## config.mk

```make
export PLATFORM = ihp-sg13g2
export DESIGN_NAME = mem_arbiter
export DESIGN_NICKNAME = d
export VERILOG_FILES = /design/src/rtl/mem_arbiter.sv
export SDC_FILE = /design/constraint.sdc
export NUM_CORES = 1
export LEC_CHECK = 0
export BUFFER_PORTS_ARGS = -buffer_cell sg13g2_buf_2
export CORE_AREA = 18 18 220 223
export CTS_CLUSTER_DIAMETER = 50
export DETAILED_ROUTE_END_ITERATION = 8
export DIE_AREA = 0 0 238 241
export PLACE_DENSITY_LB_ADDON = 0.3
export SLEW_MARGIN = 0
export SYNTH_ARGS = -nofsm -noshare
export SYNTH_HDL_FRONTEND = slang
export SYNTH_SLANG_ARGS = --single-unit
```

## constraint.sdc

```tcl
create_clock -name clk -period 1.2 [get_ports clk]
set_input_delay 0 -clock clk [delete_from_list [all_inputs] [get_ports clk]]
set_output_delay 0 -clock clk [all_outputs]
set_load 0.1 [all_outputs]
```

## src/rtl/mem_arbiter.sv

```systemverilog
// Two-way arbiter sharing one main-memory beat port between icache and dcache line transfers.
// Define MEM_ARB_RR_EN for round-robin tie breaking; otherwise dcache has fixed priority.
module mem_arbiter #(
  parameter int AW    = 12,
  parameter int DW    = 128,
  parameter int BEATS = 4
) (
  input  logic          clk,
  input  logic          rst,
  input  logic          ic_req_valid,
  output logic          ic_req_ready,
  input  logic [AW-1:0] ic_req_addr,
  output logic          ic_rsp_valid,
  output logic [DW-1:0] ic_rsp_data,
  input  logic          dc_req_valid,
  output logic          dc_req_ready,
  input  logic          dc_req_rtype,
  input  logic [AW-1:0] dc_req_addr,
  input  logic [DW-1:0] dc_wdata,
  output logic          dc_wdata_ready,
  output logic          dc_rsp_valid,
  output logic [DW-1:0] dc_rsp_data,
  output logic          dc_wr_done,
  output logic          mem_req_valid,
  input  logic          mem_req_ready,
  output logic          mem_req_we,
  output logic [AW-1:0] mem_req_addr,
  output logic [DW-1:0] mem_req_wdata,
  input  logic          mem_rsp_valid,
  input  logic [DW-1:0] mem_rsp_data,
  output logic [1:0]    state_dbg
);
  localparam int LB = $clog2(BEATS);
  localparam int CW = LB + 1;
  localparam logic [CW-1:0] BEATS_C  = CW'(BEATS);
  localparam logic [CW-1:0] LAST_C   = CW'(BEATS - 1);
  localparam logic [AW-1:0] LOW_MASK = AW'(BEATS - 1);
  localparam logic OWN_IC = 1'b0;
  localparam logic OWN_DC = 1'b1;
  localparam logic DMEM_WRITE = 1'b1;

  typedef enum logic [1:0] {ARB_IDLE = 2'd0, ARB_RD = 2'd1, ARB_WR = 2'd2} arb_state_t;

  arb_state_t    state;
  logic          owner;
  logic [AW-1:0] line_addr;
  logic [CW-1:0] iss_cnt;
  logic [CW-1:0] rsp_cnt;
  logic          grant_ic;
  logic          grant_dc;
  logic          mem_fire;

  // Every handshake is valid/ready: a transfer happens in the cycle both are high,
  // and ready is only ever raised for the single winner while the arbiter is idle.
`ifdef MEM_ARB_RR_EN
  logic last_grant;
`endif

  always_comb begin
    grant_ic = 1'b0;
    grant_dc = 1'b0;
    if (state == ARB_IDLE && !rst) begin
`ifdef MEM_ARB_RR_EN
      if (ic_req_valid && dc_req_valid) begin
        grant_ic = (last_grant == OWN_DC);
        grant_dc = (last_grant == OWN_IC);
      end else begin
        grant_ic = ic_req_valid;
        grant_dc = dc_req_valid;
      end
`else
      grant_dc = dc_req_valid;
      grant_ic = ic_req_valid && !dc_req_valid;
`endif
    end
  end

  assign ic_req_ready   = grant_ic;
  assign dc_req_ready   = grant_dc;
  assign mem_req_valid  = ((state == ARB_RD) && (iss_cnt < BEATS_C)) || (state == ARB_WR);
  assign mem_req_we     = (state == ARB_WR);
  assign mem_req_addr   = line_addr | AW'(iss_cnt[LB-1:0]);
  assign mem_req_wdata  = dc_wdata;
  assign mem_fire       = mem_req_valid && mem_req_ready;
  assign dc_wdata_ready = (state == ARB_WR) && mem_req_ready;
  assign dc_wr_done     = dc_wdata_ready && (iss_cnt == LAST_C);
  // Read data is shared; only the owner's valid is raised.
  assign ic_rsp_valid   = (state == ARB_RD) && (owner == OWN_IC) && mem_rsp_valid;
  assign dc_rsp_valid   = (state == ARB_RD) && (owner == OWN_DC) && mem_rsp_valid;
  assign ic_rsp_data    = mem_rsp_data;
  assign dc_rsp_data    = mem_rsp_data;
  assign state_dbg      = state;

  always_ff @(posedge clk or posedge rst) begin
    if (rst) begin
      state     <= ARB_IDLE;
      owner     <= OWN_DC;
      line_addr <= '0;
      iss_cnt   <= '0;
      rsp_cnt   <= '0;
`ifdef MEM_ARB_RR_EN
      last_grant <= OWN_DC;
`endif
    end else begin
      case (state)
        ARB_IDLE: begin
          iss_cnt <= '0;
          rsp_cnt <= '0;
          if (grant_dc) begin
            owner     <= OWN_DC;
            line_addr <= dc_req_addr & ~LOW_MASK;
            state     <= (dc_req_rtype == DMEM_WRITE) ? ARB_WR : ARB_RD;
          end else if (grant_ic) begin
            owner     <= OWN_IC;
            line_addr <= ic_req_addr & ~LOW_MASK;
            state     <= ARB_RD;
          end
`ifdef MEM_ARB_RR_EN
          if (grant_dc || grant_ic) last_grant <= grant_dc ? OWN_DC : OWN_IC;
`endif
        end
        ARB_RD: begin
          if (mem_fire) iss_cnt <= iss_cnt + CW'(1);
          if (mem_rsp_valid) begin
            rsp_cnt <= rsp_cnt + CW'(1);
            if (rsp_cnt == LAST_C) state <= ARB_IDLE;
          end
        end
        ARB_WR: begin
          if (mem_fire) begin
            iss_cnt <= iss_cnt + CW'(1);
            if (iss_cnt == LAST_C) state <= ARB_IDLE;
          end
        end
        default: state <= ARB_IDLE;
      endcase
    end
  end
endmodule

```

==> run metrics, run 1 <==
clock transition at the registers of the reported paths 30 ps; via count 1873; floorplan die area 0.05736 mm2; crit path max fanout 7; total count of hold-check failures in the final report 0; register area share after synthesis 19.13%; most frequently used flop master after synthesis dfrbpq_1; Vert. Die Dim 241 um; routability congestion estimate from global placement 0.7012; HPWL after detailed placement 22.84 mm; post-CTS sizing 0; row count 53; DRC 0; setup clock skew after layout 4.800 ps; number of global-route vias before repair 1895; Well Taps 0; number of buffers created by CTS 5; required time at the worst-slack endpoint 1200 ps; final core utilization 6.388%; clock root buffer buf_8; DRC violation total after the first TritonRoute iteration 141; diode count 0; relative max-transition margin 89.43%; filler cell count 3115; portion of the clock cycle consumed by the worst path in the final layout 92.24%; Worst IR Drop VDD 15.17 mV; Leakage 2363 nW; Crit path arrival time 1110 ps; Worst Tran Pin Value 265.1 ps; Final Critical Period 1107 ps; yosys synthesis warning count 1; H-Tree Depth 2; area share of the leading cell type in the synthesized netlist 57.72%; final setup violation count 0; RSZ-0062 raised after global routing no; number of unique standard cell types used by synthesis 25; via density per instance 9.755; total number of clock tree sinks 19; result of the run completed; Metal4 wirelength from detailed routing 2.279 mm; cell taking the most area after synthesis buf_1; highest attainable clock frequency 903.4 MHz; post-DR wirelength/cell 133.3 um; Clock Latency Late Sink 140 ps; net count of the mapped netlist 806; wire length reported by the detailed router 25.60 mm; global-route wire length before repair 30.85 mm; top cells by area, synth buf_1 (58%), dfrbpq_1 (19%), nand2_1 (3.1%), nand4_1 (3.1%), nand3_1 (2.4%); gate count after technology mapping 519; I/O pin count 693; #FFs+latches synth 19; Crit. End Element output port; ratio of cells with drive above 1 in the final layout 35.42%; number of nets still failing antenna checks after routing 0; total global routing track utilization 5.608%; commonest non-fill, non-tap cells in the layout buf_2 (51), nand2_1 (21), dfrbpq_1 (17), nand4_1 (14), nand3_1 (13); final standard cell area without fillers 0.002580 mm2; number of antenna violations at the first check in global routing 0; Hold/Removal Path Class primary input to output port; cell area reported after detailed placement 0.002449 mm2; Initial Utilization 12.05%; max-fanout violation count 0; crit path kind flip-flop to output port; number of buffers inserted to repair setup after CTS 0; Setup crit start kind flip-flop; Final Max Slew Viols 0; syn_area_per_cell 9.376 um2; iteration count of the initial detailed-routing pass 4; clock tree from TritonCTS built; floorplan core area 0.04039 mm2; Max clock buf depth 2; routed length on Metal2 10.33 mm; leading cell type in the layout, fill and taps excluded buf_2; detailed-routed wire length on Metal3 12.42 mm; number of hold-repair buffers added at the cts stage 0; largest net degree at the start of global routing 9; Port-buffer cells 48; post-synthesis instance area 0.004866 mm2; Syn-to-layout area delta -46.98%; total of max-cap violations 0; total grt overflow 0; post-layout net count 479; die outline width 238 um; pwr/cell area 1400 mW/mm2
-- worst paths after layout --
path,startpoint,end,slack [ps],cells after the start
max,state_dbg[0]$_DFFE_PP0P_,ic_req_ready,90,4
min,dc_wdata[14],mem_req_wdata[14],0.08,0
max reg2reg,state_dbg[0]$_DFFE_PP0P_,line_addr[6]$_DFFE_PP0P_,250,4
min reg2reg,line_addr[2]$_DFFE_PP0P_,line_addr[2]$_DFFE_PP0P_,290,2
max in group asynchronous,rst,line_addr[7]$_DFFE_PP0P_,700,3
min in group asynchronous,rst,state_dbg[1]$_DFFE_PP0P_,270,2
-- worst max-delay path: stages, from the launching register on --
cell      delay, ps
dfrbpq_2        210
nor3_2          250
buf_1           180
and2_1          120
buf_2           220
-- logic make-up (layout without fill, tap and decap cells) --
logic type      count (synthesis)  count (layout)  synth area share [%]
compound gates                 25              25                 5.031
buf+inv                       401              74                 62.01
flops                          19              19                 19.13
simple gates                   74              74                 13.83
-- routing by layer --
metal   global-route usage [%]  up-vias  share of wire (%)
Metal3                   9.736      216                 49
Metal4                   2.459       61                8.9
Metal2                   10.03      987                 40
Metal1                       -      609                  -
Metal5                  0.4283        -                2.2
-- power breakdown --
part	total [W]	switching (W)	internal, W
Sequential	0.00140	0.000162	0.00124
Clock	0.000509	0.000187	0.000319
Combinational	0.00170	0.00134	0.000365
Total	0.00361	0.00169	0.00192
-- through the flow --
stage / setup TNS [ps] / setup WS, ps / total power (W) / std cells / hold slack (ps)
after floorplan: -334.7 / -188.4 / 0.005310 / 519 / 106.6
after global placement: 0 / 244.0 / 0.003110 / 185 / 0.3982
after detailed placement: 0 / 228.8 / 0.003119 / 185 / 0.3982
after CTS: 0 / 89.13 / 0.003633 / 192 / 0.3982
after global routing: 0 / 10.67 / 0.003756 / 192 / 0.6333
final: 0 / 93.12 / 0.003612 / 192 / 0.07721
-- cells in the mapped netlist, types with 2 or more instances --
cell and count:
buf_1 387, nand2_1 21, dfrbpq_1 19, nand4_1 14, nand3_1 13, o21ai_1 12
a21oi_1 7, inv_1 6, nor2b_1 6, nor3_1 6, nor2_1 5, buf_8 4
a22oi_1 3, and2_1 3, a21o_1 2, buf_4 2
-- state kept, by name, summed over array words and instances, names as in the netlist --
| signal | flops |
|---|---|
| owner | 1 |
| rsp_cnt | 3 |
| state_dbg | 2 |
| line_addr | 10 |
| iss_cnt | 3 |
-- area by class of cell --
cell class	count	area, um2	share of cell area, %
Sequential cell	19	934.4	36.22
Multi-Input combinational cell	99	945.3	36.64
Inverter	7	41.73	1.617
Clock inverter	1	5.443	0.2110
Timing Repair Buffer	60	528.0	20.46
Clock buffer	6	125.2	4.852
(Power assumes the default switching activity.)
==> run 2, diff against run 1 <==
--- a/config.mk
+++ b/config.mk
@@ -10,7 +10,7 @@
 export CTS_CLUSTER_DIAMETER = 50
 export DETAILED_ROUTE_END_ITERATION = 8
 export DIE_AREA = 0 0 238 241
-export PLACE_DENSITY_LB_ADDON = 0.3
+export PLACE_DENSITY = 0.46
 export SLEW_MARGIN = 0
 export SYNTH_ARGS = -nofsm -noshare
 export SYNTH_HDL_FRONTEND = slang
==> run metrics, run 2 (synthesis gave the netlist of run 1 again) <==
commonest non-fill, non-tap cells in the layout buf_2 (48), nand2_1 (21), buf_1 (17), dfrbpq_1 (17), nand4_1 (14) (was buf_2 (51), nand2_1 (21), dfrbpq_1 (17), nand4_1 (14), nand3_1 (13)); portion of total power attributed to combinational logic 47.0% (was 47.1%); RSZ-0062 raised after global routing no (unchanged); proportion of power drawn by the clock network 14.4% (was 14.1%); routed length on Metal2 12.48 mm (was 10.33 mm); diode count 0 (unchanged); summed negative setup slack over all endpoints 0 ps (unchanged); portion of the clock cycle consumed by the worst path in the final layout 91.35% (was 92.24%); number of hold-repair buffers added at the cts stage 0 (unchanged); result of the run completed (unchanged); number of global-route vias before repair 1848 (was 1895); Total Power Consumption 0.003623 W (was 0.003612 W); floorplan core area 0.04039 mm2 (unchanged); highest attainable clock frequency 912.3 MHz (was 903.4 MHz); number of buffers inserted to repair setup after CTS 0 (unchanged); Syn-to-layout area delta -45.56% (was -46.98%); proportion of power drawn by flip-flops and latches 38.6% (was 38.8%); clock transition at the registers of the reported paths 30 ps (about the same); Metal4 wirelength from detailed routing 1.765 mm (was 2.279 mm); I/O pin count 693 (unchanged); Well Taps 0 (unchanged); final setup violation count 0 (unchanged); detailed-routed wire length on Metal3 14.15 mm (was 12.42 mm); post-placement cell count 189 (was 185); R2R Setup Slk 260 ps (was 250 ps); via count 1810 (was 1873); Cell Count, Final, Fillers Out 197 (was 192); number of antenna violations at the first check in global routing 0 (unchanged); number of cells on the worst reg-to-reg path 4 (unchanged); Initial Utilization 12.05% (unchanged); Switching Share 46.00% (was 46.66%); max-fanout violation count 0 (unchanged); iteration count of the initial detailed-routing pass 4 (unchanged); H-Tree Depth 2 (unchanged); row count 53 (unchanged); Hold/Removal Path Class primary input to output port (unchanged); Final Critical Period 1096 ps (was 1107 ps); Worst R2R End line_addr[5]$_DFFE_PP0P_ (was line_addr[6]$_DFFE_PP0P_); die outline width 238 um (unchanged); total of max-cap violations 0 (unchanged); end point of the critical path dc_wdata_ready (was ic_req_ready); post-CTS sizing 0 (unchanged); HPWL after detailed placement 26.33 mm (was 22.84 mm); Max clock buf depth 2 (unchanged); routability congestion estimate from global placement 0.7535 (was 0.7012); leading cell type in the layout, fill and taps excluded buf_2 (unchanged); floorplan die area 0.05736 mm2 (unchanged); total number of clock tree sinks 19 (unchanged); Clock Latency Late Sink 140 ps (about the same); relative max-transition margin 91.01% (was 89.43%); number of buffers created by CTS 5 (unchanged); clock tree from TritonCTS built (unchanged); DRC violation total after the first TritonRoute iteration 88 (was 141); total count of hold-check failures in the final report 0 (unchanged); number of nets still failing antenna checks after routing 0 (unchanged); wire length reported by the detailed router 28.71 mm (was 25.60 mm); Final Max Slew Viols 0 (unchanged); largest net degree at the start of global routing 9 (unchanged); via density per instance 9.188 (was 9.755); Crit. End Element output port (unchanged); Worst R2R Start state_dbg[0]$_DFFE_PP0P_ (unchanged); post-DR wirelength/cell 145.7 um (was 133.3 um); Crit path arrival time 1100 ps (was 1110 ps); Vert. Die Dim 241 um (unchanged); DRC 0 (unchanged); global-route wire length before repair 34.14 mm (was 30.85 mm); clock root buffer buf_8 (unchanged); Setup crit start kind flip-flop (unchanged); register with the most flip-flops line_addr (unchanged); setup clock skew after layout 1.727 ps (was 4.800 ps); required time at the worst-slack endpoint 1200 ps (about the same); crit path kind flip-flop to output port (unchanged); cell internal power dissipation 0.001954 W (was 0.001924 W); Top Registers line_addr: 10 flops, iss_cnt: 3 flops, rsp_cnt: 3 flops (unchanged); Worst Tran Pin Value 225.5 ps (was 265.1 ps); number of cells traversed by the worst hold path 0 (unchanged); Largest register FFs 10 (unchanged); Worst IR Drop VDD 19.01 mV (was 15.17 mV); switching power total 0.001666 W (was 0.001686 W); crit path max fanout 6 (was 7); post-layout net count 483 (was 479); worst setup path start state_dbg[0]$_DFFE_PP0P_ (unchanged); ratio of cells with drive above 1 in the final layout 33.50% (was 35.42%); Leakage 2359 nW (was 2363 nW); filler cell count 3120 (was 3115); total grt overflow 0 (unchanged); Port-buffer cells 48 (unchanged); total global routing track utilization 6.335% (was 5.608%); pwr/cell area 1368 mW/mm2 (was 1400 mW/mm2)
==> run 2: cell types whose count changed in the layout (fill, tap and decap cells not counted) <==
cell,change
buf_2,-3
buf_1,+7
buf_16,+1
==> run 2: routing by layer <==
metal | part of all wire [%] | track usage, % | vias to the layer above
Metal1 | - | - | 616
Metal2 | 43 | 12.26 | 992
Metal3 | 49 | 11.20 | 170
Metal4 | 6.1 | 1.926 | 32
Metal5 | 1.1 | 0.2141 | -
==> run 2: metrics by stage <==
stage	setup WS (ps)	hold WS (ps)	area (um2)	utilization, %
5_1_grt	18.13	0.6797	2649	6.559
3_5_place_dp	252.1	0.3982	2511	6.217
6_report	103.9	0.07721	2649	6.559
4_1_cts	96.04	0.3982	2649	6.559
2_1_floorplan	-188.4	106.6	4899	-
3_3_place_gp	269.4	0.3982	2511	6.217
==> run 2: layout make-up <==
type                    count  area (um2)  share of cell area [%]
clock buffers               7       132.5                   5.000
clock inverters             1       5.443                  0.2055
inverters                   7       41.73                   1.575
multi-input cells          99       945.3                   35.68
flip-flops and latches     19       934.4                   35.27
repair buffers             64       589.7                   22.26
==> run 2: critical path, stage by stage (launching register included) <==
cell	delay (ps)
dfrbpq_2	210
buf_1	130
inv_1	120
nand2_1	130
inv_2	60
and2_2	100
buf_2	210
==> run 2: how the worst min path moves through the flow <==
| stage | end | slack, ps | startpoint |
|---|---|---|---|
| after global routing | mem_req_wdata[116] | 0.7 | dc_wdata[116] |
| after floorplan | state_dbg[1]$_DFFE_PP0P_ | 110 | dc_req_rtype |
| final | mem_req_wdata[71] | 0.08 | dc_wdata[71] |
| after detailed placement | mem_req_wdata[104] | 0.4 | dc_wdata[104] |
| after global placement | mem_req_wdata[104] | 0.4 | dc_wdata[104] |
| after CTS | mem_req_wdata[104] | 0.4 | dc_wdata[104] |
==> run 2: power by group through the flow <==
stage,sequential [W],combinational [W],clock [W]
floorplan,0.00200,0.00332,0
global placement,0.00140,0.00172,0
detailed placement,0.00140,0.00172,0
CTS,0.00140,0.00172,0.000530
global route,0.00143,0.00180,0.000561
finish,0.00140,0.00170,0.000522
==> run 3, diff against run 2 <==
--- a/config.mk
+++ b/config.mk
@@ -5,12 +5,13 @@
 export SDC_FILE = /design/constraint.sdc
 export NUM_CORES = 1
 export LEC_CHECK = 0
+export ABC_AREA = 1
 export BUFFER_PORTS_ARGS = -buffer_cell sg13g2_buf_2
-export CORE_AREA = 18 18 220 223
+export CORE_AREA = 18 18 222 225
 export CTS_CLUSTER_DIAMETER = 50
 export DETAILED_ROUTE_END_ITERATION = 8
-export DIE_AREA = 0 0 238 241
-export PLACE_DENSITY = 0.46
+export DIE_AREA = 0 0 240 243
+export PLACE_DENSITY = 0.45
 export SLEW_MARGIN = 0
 export SYNTH_ARGS = -nofsm -noshare
 export SYNTH_HDL_FRONTEND = slang
==> run metrics, run 3 <==
Hold/Removal Path Class primary input to output port (unchanged); highest metal used Metal5 (unchanged); relative max-transition margin 90.19% (was 91.01%); post-DR wirelength/cell 110.6 um (was 145.7 um); pwr/cell area 1435 mW/mm2 (was 1368 mW/mm2); wire length reported by the detailed router 21.13 mm (was 28.71 mm); number of buffers created by CTS 5 (unchanged); max-fanout violation count 0 (unchanged); DRC violation total after the first TritonRoute iteration 84 (was 88); I/O pin count 693 (unchanged); total number of clock tree sinks 19 (unchanged); final setup violation count 0 (unchanged); DRC 0 (unchanged); Final Critical Period 986.7 ps (was 1096 ps); proportion of power drawn by flip-flops and latches 38.2% (was 38.6%); portion of the clock cycle consumed by the worst path in the final layout 82.23% (was 91.35%); setup clock skew after layout 3.073 ps (was 1.727 ps); total grt overflow 0 (unchanged); dominant delay contributor by cell family on the critical path simple AND/OR/NAND/NOR gates (was buffers and inverters); critical-path cell list nor3_2, o21ai_1, buf_1, nand2_1, nand3_1, nand2_1 (was buf_1, inv_1, nand2_1, inv_2, and2_2, buf_2); required time at the worst-slack endpoint 1220 ps (was 1200 ps); detailed-routed wire length on Metal3 9.625 mm (was 14.15 mm); number of nets still failing antenna checks after routing 0 (unchanged); switching power total 0.001627 W (was 0.001666 W); via count 1577 (was 1810); Port-buffer cells 48 (unchanged); Well Taps 0 (unchanged); Top Registers line_addr: 10 flops, iss_cnt: 3 flops, rsp_cnt: 3 flops (unchanged); list of most frequent post-synthesis cells buf_1 (388), nand2_1 (21), dfrbpq_1 (19) (was buf_1 (387), nand2_1 (21), dfrbpq_1 (19)); yosys synthesis warning count 1 (unchanged); portion of total power attributed to combinational logic 47.7% (was 47.0%); RSZ-0062 raised after global routing no (unchanged); post-synthesis instance area 0.004650 mm2 (was 0.004866 mm2); crit path max fanout 7 (was 6); top cells by area, synth buf_1 (61%), dfrbpq_1 (20%), nand2_1 (3.3%), a21oi_1 (3.1%), nor2_1 (2.8%) (was buf_1 (58%), dfrbpq_1 (19%), nand2_1 (3.1%), nand4_1 (3.1%), nand3_1 (2.4%)); largest net degree at the start of global routing 9 (unchanged); syn_area_per_cell 9.047 um2 (was 9.376 um2); Worst Tran Pin Value 246.0 ps (was 225.5 ps); final standard cell area without fillers 0.002515 mm2 (was 0.002649 mm2); Initial Utilization 11.19% (was 12.05%); Switching Share 45.10% (was 46.00%); Leakage 2438 nW (was 2359 nW); proportion of power drawn by the clock network 14.1% (was 14.4%); row count 54 (was 53); clock tree from TritonCTS built (unchanged); post-layout net count 477 (was 483); highest attainable clock frequency 1013 MHz (was 912.3 MHz); clock transition at the registers of the reported paths 30 ps (about the same); total of max-cap violations 0 (unchanged); gate count after technology mapping 514 (was 519); Final Worst Setup Slack 213.3 ps (was 103.9 ps); crit path kind flip-flop to flip-flop (was flip-flop to output port); register area share after synthesis 20.02% (was 19.13%); number of buffer and inverter instances along the worst setup path 1 (was 4); top-count cell post-synth buf_1 (unchanged); HPWL after detailed placement 19.26 mm (was 26.33 mm); via density per instance 8.257 (was 9.188); total global routing track utilization 4.580% (was 6.335%); largest incremental delay on the critical path 220 ps (was 210 ps); number of buffers inserted to repair setup after CTS 0 (unchanged); post-CTS sizing 0 (unchanged); cell taking the most area after synthesis buf_1 (unchanged); clock root buffer buf_8 (unchanged); floorplan core area 0.04154 mm2 (was 0.04039 mm2); total count of hold-check failures in the final report 0 (unchanged); iteration count of the initial detailed-routing pass 6 (was 4); most frequently used flop master after synthesis dfrbpq_1 (unchanged); cell internal power dissipation 0.001978 W (was 0.001954 W); number of unique standard cell types used by synthesis 19 (was 25); filler cell count 3232 (was 3120); diode count 0 (unchanged); routed length on Metal2 9.329 mm (was 12.48 mm); Clock Latency Late Sink 140 ps (about the same); most used cell, CP nand2_1; number of antenna violations at the first check in global routing 0 (unchanged); ratio of cells with drive above 1 in the final layout 36.13% (was 33.50%); cell area reported after detailed placement 0.002377 mm2 (was 0.002511 mm2); number of hold-repair buffers added at the cts stage 0 (unchanged); Setup Slack @ Placement 218.2 ps (was 252.1 ps); Vert. Die Dim 243 um (was 241 um); Worst IR Drop VDD 5.427 mV (was 19.01 mV); net count of the mapped netlist 801 (was 806); Max clock buf depth 2 (unchanged); routability congestion estimate from global placement 0.6003 (was 0.7535); Crit path arrival time 1010 ps (was 1100 ps); register with the most flip-flops line_addr (unchanged); result of the run completed (unchanged); die outline width 240 um (was 238 um); area share of the leading cell type in the synthesized netlist 60.55% (was 57.72%); R2R Setup Slk 210 ps (was 260 ps); #FFs+latches synth 19 (unchanged); global-route wire length before repair 25.58 mm (was 34.14 mm); Metal4 wirelength from detailed routing 1.785 mm (was 1.765 mm); Crit-path slowest cell dfrbpq_2 (unchanged); worst hold slack 0.08169 ps (was 0.07721 ps); floorplan die area 0.05832 mm2 (was 0.05736 mm2); H-Tree Depth 2 (unchanged); Setup crit start kind flip-flop (unchanged); Largest register FFs 10 (unchanged); leading cell type in the layout, fill and taps excluded buf_2 (unchanged); Syn-to-layout area delta -45.92% (was -45.56%); commonest non-fill, non-tap cells in the layout buf_2 (47), nand2_1 (21), nor2_1 (17), dfrbpq_1 (17), a21oi_1 (16) (was buf_2 (48), nand2_1 (21), buf_1 (17), dfrbpq_1 (17), nand4_1 (14)); Final Max Slew Viols 0 (unchanged); Crit. End Element flip-flop (was output port); number of global-route vias before repair 1754 (was 1848)
[run 3: per-layer routing]
metal | track usage [%] | up-vias
Metal1 | - | 551
Metal2 | 8.839 | 821
Metal3 | 7.478 | 185
Metal4 | 2.035 | 20
Metal5 | 0.3077 | -
[run 3: power by group through the flow]
| stage | registers (W) | logic [W] | clock network [W] |
|---|---|---|---|
| detailed placement | 0.00139 | 0.00174 | 0 |
| global route | 0.00140 | 0.00183 | 0.000541 |
| floorplan | 0.00196 | 0.00326 | 0 |
| CTS | 0.00139 | 0.00175 | 0.000518 |
| global placement | 0.00139 | 0.00174 | 0 |
| finish | 0.00138 | 0.00172 | 0.000508 |
[run 3: layout make-up]
cell class | count | area (um2) | area share (%)
inverters | 15 | 83.46 | 3.319
clock buffers | 7 | 132.5 | 5.267
clock inverters | 1 | 5.443 | 0.2165
multi-input cells | 90 | 807.4 | 32.11
flip-flops and latches | 19 | 934.4 | 37.16
repair buffers | 59 | 551.6 | 21.93
[run 3: through the flow]
step | instances | utilization (%) | power, W | setup TNS, ps
floorplan | 514 | - | 0.005214 | -25.44
global placement | 183 | 5.722 | 0.003135 | 0
detailed placement | 183 | 5.722 | 0.003133 | 0
CTS | 191 | 6.053 | 0.003648 | 0
global route | 191 | 6.053 | 0.003779 | 0
finish | 191 | 6.053 | 0.003608 | 0
[run 3: logic make-up after synthesis]
logic type / after synthesis / share of synthesized area, %
buf+inv: 405 / 62.86
simple gates: 62 / 11.55
compound gates: 27 / 5.267
flops: 19 / 20.02
xor+xnor: 1 / 0.3121
[run 3: worst paths after layout]
| kind | depth (start not counted) | to | from |
|---|---|---|---|
| setup / recovery | 6 | state_dbg[0]$_DFFE_PP0P_ | state_dbg[0]$_DFFE_PP0P_ |
| hold / removal | 0 | mem_req_wdata[117] | dc_wdata[117] |
| setup reg to reg | 6 | state_dbg[0]$_DFFE_PP0P_ | state_dbg[0]$_DFFE_PP0P_ |
| hold reg to reg | 2 | line_addr[9]$_DFFE_PP0P_ | line_addr[9]$_DFFE_PP0P_ |
| max in group asynchronous | 3 | line_addr[11]$_DFFE_PP0P_ | rst |
| min in group asynchronous | 2 | line_addr[7]$_DFFE_PP0P_ | rst |
